**config.mk**
```make
export PLATFORM = ihp-sg13g2
export DESIGN_NAME = mvtr
export DESIGN_NICKNAME = d
export VERILOG_FILES = /design/src/rtl/mvtr_pkg.sv /design/src/rtl/mvtr_bit.sv /design/src/rtl/mvtr.sv
export SDC_FILE = /design/constraint.sdc
export NUM_CORES = 1
export LEC_CHECK = 0
export ABC_AREA = 1
export BUFFER_PORTS_ARGS = -buffer_cell sg13g2_buf_2
export CORE_ASPECT_RATIO = 1.2
export CORE_MARGIN = 20
export CORE_UTILIZATION = 30
export CTS_CLUSTER_SIZE = 6
export DETAILED_ROUTE_END_ITERATION = 12
export GPL_TIMING_DRIVEN = 0
export PLACE_DENSITY = 0.57
export SYNTH_ARGS = -nofsm -noshare
export SYNTH_HDL_FRONTEND = slang
export SYNTH_SLANG_ARGS = --single-unit
export TNS_END_PERCENT = 5
```
**constraint.sdc**
```tcl
create_clock -name clk_i -period 0.8 [get_ports clk_i]
set_input_delay 0.16 -clock clk_i [delete_from_list [all_inputs] [get_ports clk_i]]
set_output_delay 0.16 -clock clk_i [all_outputs]
set_load 0.005 [all_outputs]
```
**src/rtl/mvtr_pkg.sv**
```systemverilog
// rtl/mvtr_pkg.sv - shared constants and sizing helpers for the mvtr majority voter
//
// Contents:
//   cnt_w(m)   : width of a per-bit "ones" count for m copies, clog2(m+1)
//   maj_thr(m) : majority threshold m/2; a bit votes 1 when its count exceeds it
//   ERR_CNT_W  : width of the optional mismatch counter

package mvtr_pkg;

    localparam int ERR_CNT_W = 16;

    function automatic int cnt_w(input int m);
        return $clog2(m + 1);
    endfunction

    // Strict majority: count > m/2. For even m a tie (count == m/2) stays 0.
    function automatic int maj_thr(input int m);
        return m / 2;
    endfunction

endpackage

```
**src/rtl/mvtr_bit.sv**
```systemverilog
// rtl/mvtr_bit.sv - combinational single-bit M-input majority voter
//
// Parameters:
//   M        : number of redundant copies (3..15)
// Ports:
//   bits_i   : in,  M  - one bit from each copy, bit k from copy k
//   vote_o   : out, 1  - strict-majority value of bits_i
//   dis_o    : out, 1  - copies do not all agree

module mvtr_bit
    import mvtr_pkg::*;
#(
    parameter int M = 3
) (
    input  logic [M-1:0] bits_i,
    output logic         vote_o,
    output logic         dis_o
);

    localparam int CW = cnt_w(M);

    logic [CW-1:0] cnt;

    always_comb begin
        cnt = '0;
        for (int k = 0; k < M; k++) begin
            cnt = cnt + CW'(bits_i[k]);
        end
    end

    assign vote_o = (cnt > CW'(maj_thr(M)));
    assign dis_o  = (cnt != '0) && (cnt != CW'(M));

endmodule

```
**src/rtl/mvtr.sv**
```systemverilog
// rtl/mvtr.sv - registered M-way bitwise majority voter for TMR groups
//
// Parameters:
//   M         : number of redundant copies (3..15)
//   N         : width of each copy in bits (1..1024)
// Ports:
//   clk_i     : in,  1   - clock, rising edge
//   rst_n_i   : in,  1   - asynchronous active-low reset
//   vtr_i     : in,  M*N - packed copies, copy k at [k*N+N-1 : k*N]
//   vtr_o     : out, N   - voted word, one cycle after the sample
//   warn_o    : out, 1   - copies disagreed in the sampled cycle (not sticky)
//   err_cnt_o : out, 16  - saturating mismatch counter (only with MVTR_ERR_CNT_EN)
// Build option:
//   MVTR_ERR_CNT_EN - adds err_cnt_o and its counter

module mvtr
    import mvtr_pkg::*;
#(
    parameter int M = 3,
    parameter int N = 32
) (
    input  logic           clk_i,
    input  logic           rst_n_i,
    input  logic [M*N-1:0] vtr_i,
    output logic [N-1:0]   vtr_o,
    output logic           warn_o
`ifdef MVTR_ERR_CNT_EN
    ,
    output logic [ERR_CNT_W-1:0] err_cnt_o
`endif
);

    logic [M-1:0] col [N];
    logic [N-1:0] vote_d;
    logic [N-1:0] dis_d;
    logic         warn_d;

    // Transpose the packed copies into one M-bit column per output bit.
    for (genvar b = 0; b < N; b++) begin : g_bit
        for (genvar k = 0; k < M; k++) begin : g_copy
            assign col[b][k] = vtr_i[k*N + b];
        end

        mvtr_bit #(.M(M)) u_bit (
            .bits_i (col[b]),
            .vote_o (vote_d[b]),
            .dis_o  (dis_d[b])
        );
    end

    assign warn_d = |dis_d;

    always_ff @(posedge clk_i or negedge rst_n_i) begin
        if (!rst_n_i) begin
            vtr_o  <= '0;
            warn_o <= 1'b0;
        end else begin
            vtr_o  <= vote_d;
            warn_o <= warn_d;
        end
    end

`ifdef MVTR_ERR_CNT_EN
    // Counts edges where the sampled copies disagree; holds at all-ones.
    always_ff @(posedge clk_i or negedge rst_n_i) begin
        if (!rst_n_i) begin
            err_cnt_o <= '0;
        end else if (warn_d && (err_cnt_o != '1)) begin
            err_cnt_o <= err_cnt_o + 1'b1;
        end
    end
`endif

endmodule

```
==> results.yml, run 1 <==
cells_and_area:
  n_antenna_cell: 0
  final_cell_mix: "buf_2, nand2_1, a21oi_1"
  utilization_pct: 42.9
  drive_gt1_share_pct: 42.6
  final_nets: 530
  fillers: 793
  finalInstanceArea_mm2: 0.00507
  syn2layout_area_growth_pct: 37.6
  final_common_cell: "buf_2"
clock_tree:
  cts.path.max_buffers: 2
  cts_setup_buffers: 0
  cts.repair.resized: 0
  cts_buffers: 9
  path_clk_slew_ns: 0.04
  tritoncts: "built"
  htreeDepth: 3
  cts_sinks: 33
  clockRootBuffer: "buf_4"
  hold_buffers: 0
global_routing:
  grt_use_total_pct: 5.97
  gr-total-overflow: 0
  grt_pass1_wl_mm: 14.6
  antenna_found_initial: 0
  grt_start_max_net_pins: 9
  grt_pass1_vias: 2238
setup_path:
  critPathKind: "input port to register"
  start_kind: "input port"
  cp_data_arrival_time_ns: 0.77
  crit_path_max_fanout: 2
  end_kind: "register"
  crit_required_ns: 0.91
place:
  dpl.hpwl_mm: 8.57
  port_buffers: 130
  placed_area_mm2: 0.00490
  routabilityCongestion: 0.586
hold_path:
  hold_depth: 3
  hp-class: "input port to register"
run:
  cap_viol_max_count: 0
sta:
  drv_fanout: 0
  clock.fmax_ghz: 1.51
  period_share_pct: 82.9
  finalSetupTns_ns: 0
  rsz0062_at_grt: "no"
  hold_violations: 0
  relSlewSlack_pct: 90.2
  worstMarginPinSlew_ns: 0.247
  slew_violations: 0
  period_minus_slack_ns: 0.664
  finalSetupViolations: 0
power:
  p_leak_nw: 436
  clkPwrFrac_pct: 22.9
  p_comb_share_pct: 15.6
  p_sw_share_pct: 19.8
  p_total_w: 0.00379
  p_seq_share_pct: 61.5
  intPower_w: 0.00304
  power_switching_w: 0.000749
  power_density_mw_per_mm2: 747
  peakVddDrop_mv: 17.1
routing:
  routed_via_density: 4.85
  wl_mm: 9.85
  drt_iter0_drc: 54
  avgRoutedWirePerCell_um: 22.5
  dr.pass1.iters: 4
  drc: 0
  ant_nets: 0
  vias: 2121
synthesis:
  yosysSeqAreaShare_pct: 43.9
  synth_xor_area_share_pct: 0
  syn_area_per_cell_um2: 12.9
  netlist-cell-type-count: 10
  ys_warn_count: 1
  ys_seq_elements: 33
  synth_comb_area_leader: "simple AND/OR/NAND/NOR gates"
  synthCells: 286
  yosys.area_share.simple_pct: 38.5
  syn_area_mm2: 0.00369
  synth_compound_area_share_pct: 13.0
  synthMuxAreaShare_pct: 0
  syn_nets: 384
die:
  core_mm2: 0.0118
  dieHeight_um: 161
  initial_core_util_pct: 31.2
  die-area_mm2: 0.0228
  tapCellCount: 0
  core.rowCount: 31
  ioPinCount: 131
  dieWidth_um: 141
outcome:
  status: "complete, no violations"
-- Yosys cell counts --
cell	count	area, um^2
a21oi_1	53	481
dfrbpq_1	33	1620
inv_1	30	163
inv_2	1	7.26
nand2_1	67	486
nand2_2	6	65.3
nand2b_2	1	14.5
nand3_1	11	99.8
nor2_1	45	327
nor2_2	39	425
-- power by group through the flow --
stage	clock [W]	sequential [W]	combinational, W
2_1_floorplan	0	0.00236	0.000194
3_3_place_gp	0	0.00235	0.000579
3_5_place_dp	0	0.00235	0.000600
4_1_cts	0.000919	0.00233	0.000601
5_1_grt	0.000980	0.00234	0.000665
6_report	0.000867	0.00233	0.000591
-- kinds of logic after synthesis --
family          after synthesis
simple gates                169
buf+inv                      31
flops                        33
compound gates               53
-- area by class of cell --
type	count	area, um^2	share of cell area [%]
multi-input cells	222	1900	37.4
inverters	31	171	3.36
clock inverters	7	38.1	0.752
repair buffers	135	1220	24.0
clock buffers	9	131	2.58
flip-flops and latches	33	1620	31.9
-- sequential cells by signal (all words and copies together) (netlist names) --
register  count
vtr_o        32
warn_o        1
-- metrics by stage --
stage | worst slack, ns | hold slack [ns] | std cells
2_1_floorplan | 0.116 | 0.255 | 286
3_3_place_gp | -0.0941 | 0.332 | 416
3_5_place_dp | -0.113 | 0.337 | 421
4_1_cts | 0.129 | 0.0938 | 437
5_1_grt | 0.0456 | 0.0909 | 437
6_report | 0.136 | 0.108 | 437
-- worst max-delay path, stage by stage --
cell     delay, ns
buf_2         0.06
inv_1         0.05
a21oi_1       0.04
nor2_1        0.13
nand2_1       0.09
nor2_2        0.07
nand2_2       0.07
nor2_2        0.06
nand2_2       0.05
-- final timing paths --
kind,start,to
setup / recovery,vtr_i[61],warn_o
hold / removal,vtr_i[60],vtr_o[28]
max in group asynchronous,rst_n_i,vtr_o[28]
min in group asynchronous,rst_n_i,vtr_o[22]
-- per-layer routing --
| metal | routed length [um] | vias to the layer above | track usage (%) |
|---|---|---|---|
| Metal3 | 4550 | 6 | 10.0 |
| Metal4 | 12 | 0 | 0 |
| Metal2 | 5290 | 888 | 14.4 |
| Metal1 | - | 1227 | - |
| Metal5 | 0 | - | 0 |
Power figures use the tool's default switching activity.
==> run 2, diff against run 1 <==
- ABC_AREA: 1 -> 0
- PLACE_DENSITY: 0.57 -> 0.56
==> run 2 against run 1 <==
Synthesized cell count fell by 16%. Routed wire length rose by 0.34%. Non-clock buffer count did not move. Via count fell by 3.6%. Core utilization increased by 2.6 points. Synthesized area down 7.5%. Fmax is 16% lower. Global-route usage is 0.46 points higher. Worst hold slack lost 0.015 ns. Sequential share of layout area up 0.38 points. Clock power fell by 0.8%. Critical path type unchanged. Largest cell class unchanged. Highest routed layer unchanged.
==> results.yml, run 2 <==
global_routing:
  use_metal4_pct: 0
  grtUsagemetal3_pct: 10.0
  grt_use_total_pct: 6.43
  grt_pass1_vias: 2137
  grt_pass1_wl_mm: 14.5
  grt-busiest-layer: "Metal2"
  grt_start_max_net_pins: 9
  use_metal2_pct: 16.7
  antenna_found_initial: 0
  gr-total-overflow: 0
sta:
  clock.fmax_ghz: 1.26
  worstMarginPinSlew_ns: 0.247
  drv_fanout: 0
  period_share_pct: 99.0
  finalSetupViolations: 0
  rsz0062_at_grt: "yes"
  relSlewSlack_pct: 90.2
  period_minus_slack_ns: 0.792
  hold_violations: 0
  slew_violations: 0
synthesis:
  netlist-cell-type-count: 16
  syn_area_per_cell_um2: 14.2
  ys_warn_count: 1
  syn_nets: 338
  synthTopCellsByArea: "dfrbpq_1, a21oi_1, nor2_1"
  ys.flop_type: "dfrbpq_1"
  synth_top_area_share_pct: 47.5
  yosysSeqAreaShare_pct: 47.5
  syn_area_mm2: 0.00341
  ys_seq_elements: 33
  ys_top_cells_by_count: "a21oi_1, nor2_1, dfrbpq_1"
  yosysTopAreaCell: "dfrbpq_1"
  synthCells: 240
  yosysMostFrequentCell: "a21oi_1"
place:
  post-place-cells: 375
  routabilityCongestion: 0.559
  dpl.hpwl_mm: 8.44
  port_buffers: 130
die:
  core.rowCount: 30
  core_mm2: 0.0110
  ioPinCount: 131
  dieWidth_um: 137
  die-area_mm2: 0.0215
  initial_core_util_pct: 31.0
  tapCellCount: 0
  dieHeight_um: 157
power:
  p_total_w: 0.00379
  power_density_mw_per_mm2: 757
  peakVddDrop_mv: 5.63
  p_leak_nw: 400
cells_and_area:
  final_common_cell: "buf_2"
  multi_input_area_mm2: 0.00162
  drive_gt1_share_pct: 35.8
  fillers: 707
  final_cell_mix: "buf_2, a21oi_1, inv_1"
  n_antenna_cell: 0
  instances_no_fill: 391
  top_register: "vtr_o"
  register_area_mm2: 0.00162
  syn2layout_area_growth_pct: 47.0
  largest_reg_flops: 32
  reg_top3: "vtr_o: 32 flops, warn_o: 1 flops"
  final_nets: 484
setup_path:
  cpPeakStageDelay_ns: 0.17
  crit_required_ns: 0.90
  crit_path_max_fanout: 4
  cp-startpoint: "vtr_i[79]"
  end_kind: "register"
  critPathCapture: "warn_o"
  critPathKind: "input port to register"
  cp_data_arrival_time_ns: 0.89
  critPathSlowestCell: "nand4_1"
  start_kind: "input port"
  crit_chain: "buf_2 > or3_1 > a22oi_1 > nand4_1 > nor4_2 > nand3_1"
clock_tree:
  htreeDepth: 3
  cts_sinks: 33
  cts_buffers: 9
  cts.path.max_buffers: 2
  tritoncts: "built"
  path_clk_slew_ns: 0.04
  clockRootBuffer: "buf_4"
routing:
  drc: 0
  ant_nets: 0
  wl_mm: 9.88
  vias: 2045
  routed_via_density: 5.23
  drt_iter0_drc: 70
  avgRoutedWirePerCell_um: 25.3
  dr.pass1.iters: 4
run:
  cap_viol_max_count: 0
hold_path:
  hp-class: "input port to register"
outcome:
  status: "complete, no violations"
==> run 2: critical path, delay by kind of cell <==
kind / cells / cell delay [ns]
AOI/OAI and AO/OA: 1 / 0.14
buffers and inverters: 1 / 0.07
and+or+nand+nor: 4 / 0.52
==> run 2: cells by family (layout without fill, tap and decap cells) <==
group	after synthesis	in the layout	synth area share [%]
AOI/OAI and AO/OA	83	83	23.3
buffers and inverters	31	182	4.95
DFF	33	33	47.5
and+or+nand+nor	93	93	24.3
==> run 2: final cells by class <==
type / count / share of cell area, %
Sequential cell: 33 / 32.3
Multi-Input combinational cell: 176 / 32.4
Clock inverter: 7 / 0.761
Clock buffer: 9 / 2.61
Timing Repair Buffer: 135 / 28.6
Inverter: 31 / 3.37
==> run 2: stage by stage <==
| step | instance area, um^2 | hold slack [ns] | setup TNS, ns | util (%) | worst slack [ns] |
|---|---|---|---|---|---|
| CTS | 4970 | 0.0876 | -0.0187 | 45.2 | -0.0187 |
| detailed placement | 4620 | 0.336 | -1.26 | 42.0 | -0.279 |
| global route | 5010 | 0.0805 | -0.0424 | 45.6 | -0.0424 |
| floorplan | 3410 | 0.254 | -0.0249 | - | -0.0249 |
| global placement | 4590 | 0.332 | -1.52 | 41.7 | -0.271 |
| finish | 5010 | 0.0931 | 0 | 45.6 | 0.00816 |
==> run 2: worst min path at each step <==
stage	from	end	slack, ns	depth (start not counted)
global placement	vtr_i[16]	vtr_o[16]	0.33	3
CTS	vtr_i[18]	vtr_o[18]	0.09	3
floorplan	vtr_i[11]	vtr_o[11]	0.25	2
detailed placement	vtr_i[27]	vtr_o[27]	0.34	3
finish	vtr_i[18]	vtr_o[18]	0.09	3
global route	vtr_i[15]	vtr_o[15]	0.08	3
==> run 2: power by group <==
| part | switching (W) | internal [W] | total [W] |
|---|---|---|---|
| clock network | 0.000421 | 0.000438 | 0.000860 |
| registers | 0.0000164 | 0.00232 | 0.00233 |
| logic | 0.000278 | 0.000321 | 0.000598 |
==> run 2: timing repair <==
item,in CTS,in global routing
hold buffers,0,0
setup buffers,0,0
endpoints found under the setup margin,1,1
cloned,0,0
pin swaps,10,2
resized for setup,11,2
==> run 2: routing by layer <==
| layer | part of all wire [%] | wire, um |
|---|---|---|
| Metal5 | 0 | 0 |
| Metal4 | 0.59 | 58 |
| Metal3 | 44 | 4300 |
| Metal2 | 56 | 5520 |
==> run 3, diff against run 2 <==
- ABC_AREA: 0 -> 1
- HOLD_SLACK_MARGIN: unset -> 0.1
- PLACE_DENSITY: 0.56 -> 0.55
==> run 3 against run 2 <==
Setup slack improved by 0.14 ns. Final area increased by 4.1%. Power increased by 1.1%. Routed wire length increased by 3.0%. Die area increased by 5.9%. Global-route usage decreased by 0.22 points. Clock power increased by 2%. Via count increased by 6.3%. Fmax increased by 21%. Flip-flop and latch count unchanged. Cell count increased by 14%.
==> results.yml, run 3 (synthesis gave the netlist of run 1 again) <==
clock_tree:
  tritoncts: "built"
  cts_setup_buffers: 0
  htreeDepth: 3
  cts_buffers: 9
  cts.repair.resized: 0
  path_clk_slew_ns: 0.04
  cts_sinks: 33
  clockRootBuffer: "buf_4"
  cts.path.max_buffers: 2
outcome:
  status: "complete, no violations"
setup_path:
  cp_top_family: "flip-flops"
  crit_chain: "buf_2"
  crit_path_max_fanout: 1
  crit_required_ns: 0.64
  cp_num_buf_inv: 1
  cpPeakStageDelay_ns: 0.19
  start_kind: "register"
  end_kind: "output pin"
  cp_data_arrival_time_ns: 0.50
  critPathSlowestCell: "dfrbpq_1"
  critPathKind: "register to output pin"
sta:
  worstMarginPinSlew_ns: 0.252
  relSlewSlack_pct: 89.9
  finalSetupViolations: 0
  slew_violations: 0
  period_minus_slack_ns: 0.656
  clock.fmax_ghz: 1.52
  period_share_pct: 82.1
  drv_fanout: 0
  rsz0062_at_grt: "no"
  hold_violations: 0
  worst_slack_ns: 0.144
cells_and_area:
  top_register: "vtr_o"
  final_nets: 539
  largest_reg_flops: 32
  final_common_cell: "buf_2"
  utilization_pct: 44.2
  fillers: 753
  final_cell_mix: "buf_2, nand2_1, a21oi_1"
  finalInstanceArea_mm2: 0.00522
  n_antenna_cell: 0
  drive_gt1_share_pct: 41.7
  reg_top3: "vtr_o: 32 flops, warn_o: 1 flops"
  instances_no_fill: 446
  syn2layout_area_growth_pct: 41.6
global_routing:
  grt_use_total_pct: 6.21
  grt_pass1_wl_mm: 15.0
  grt_start_max_net_pins: 9
  gr-total-overflow: 0
  grt_pass1_vias: 2312
  antenna_found_initial: 0
die:
  die-area_mm2: 0.0228
  dieWidth_um: 141
  initial_core_util_pct: 31.2
  dieHeight_um: 161
  ioPinCount: 131
  core_mm2: 0.0118
  tapCellCount: 0
  core.rowCount: 31
place:
  port_buffers: 130
  dp_slack_ns: -0.105
  placed_area_mm2: 0.00490
  routabilityCongestion: 0.575
  post-place-cells: 421
  dpl.hpwl_mm: 8.69
routing:
  avgRoutedWirePerCell_um: 22.8
  ant_nets: 0
  routed_via_density: 4.87
  drc: 0
  drt_iter0_drc: 97
  wl_mm: 10.2
  dr.pass1.iters: 4
  vias: 2173
hold_path:
  min-delay-start: "vtr_i[27]"
  whs_endpoint: "vtr_o[27]"
  hold_depth: 3
  hp-class: "input port to register"
power:
  p_total_w: 0.00383
  power_density_mw_per_mm2: 734
  p_leak_nw: 440
  peakVddDrop_mv: 17.1
run:
  cap_viol_max_count: 0
## run 3: cell type report
type | count | area [um^2] | share of cell area, %
Sequential cell | 33 | 1620 | 31.0
Clock buffer | 9 | 131 | 2.50
Timing Repair Buffer | 144 | 1360 | 26.1
Clock inverter | 7 | 38.1 | 0.730
Inverter | 31 | 171 | 3.27
Multi-Input combinational cell | 222 | 1900 | 36.4
## run 3: per-stage QoR
step	TNS (ns)	hold WS (ns)
6_report	0	0.113
5_1_grt	0	0.100
4_1_cts	0	0.101
3_5_place_dp	-1.16	0.341
3_3_place_gp	-2.38	0.335
2_1_floorplan	0	0.255
## run 3: worst max-delay path by stage
stage	start	cells past startpoint	slack, ns	end
after floorplan	vtr_i[3]	8	0.12	warn_o
after global placement	vtr_i[61]	9	-0.10	warn_o
after detailed placement	vtr_i[61]	9	-0.11	warn_o
after CTS	vtr_o[15]	1	0.13	vtr_o[15]
after global routing	vtr_i[5]	9	0.08	warn_o
final	vtr_o[15]	1	0.14	vtr_o[15]
## run 3: power by group
part / switching (W) / total, W / internal, W
combinational: 0.000311 / 0.000620 / 0.000310
sequential: 0.0000179 / 0.00233 / 0.00232
clock: 0.000439 / 0.000877 / 0.000438
total: 0.000767 / 0.00383 / 0.00306
## run 3: layer usage
layer	share of wire [%]	vias up	wire length, um	GRT usage (%)
Metal4	1.4	0	142	0
Metal2	54	908	5500	15.3
Metal3	45	24	4540	10.1
Metal1	-	1241	-	-
Metal5	0	-	0	0
## run 3: timing repair
action                                  in CTS  in global routing
hold buffers                                 2                  7
hold endpoints to repair                     2                  4
endpoints found under the setup margin       0                  0
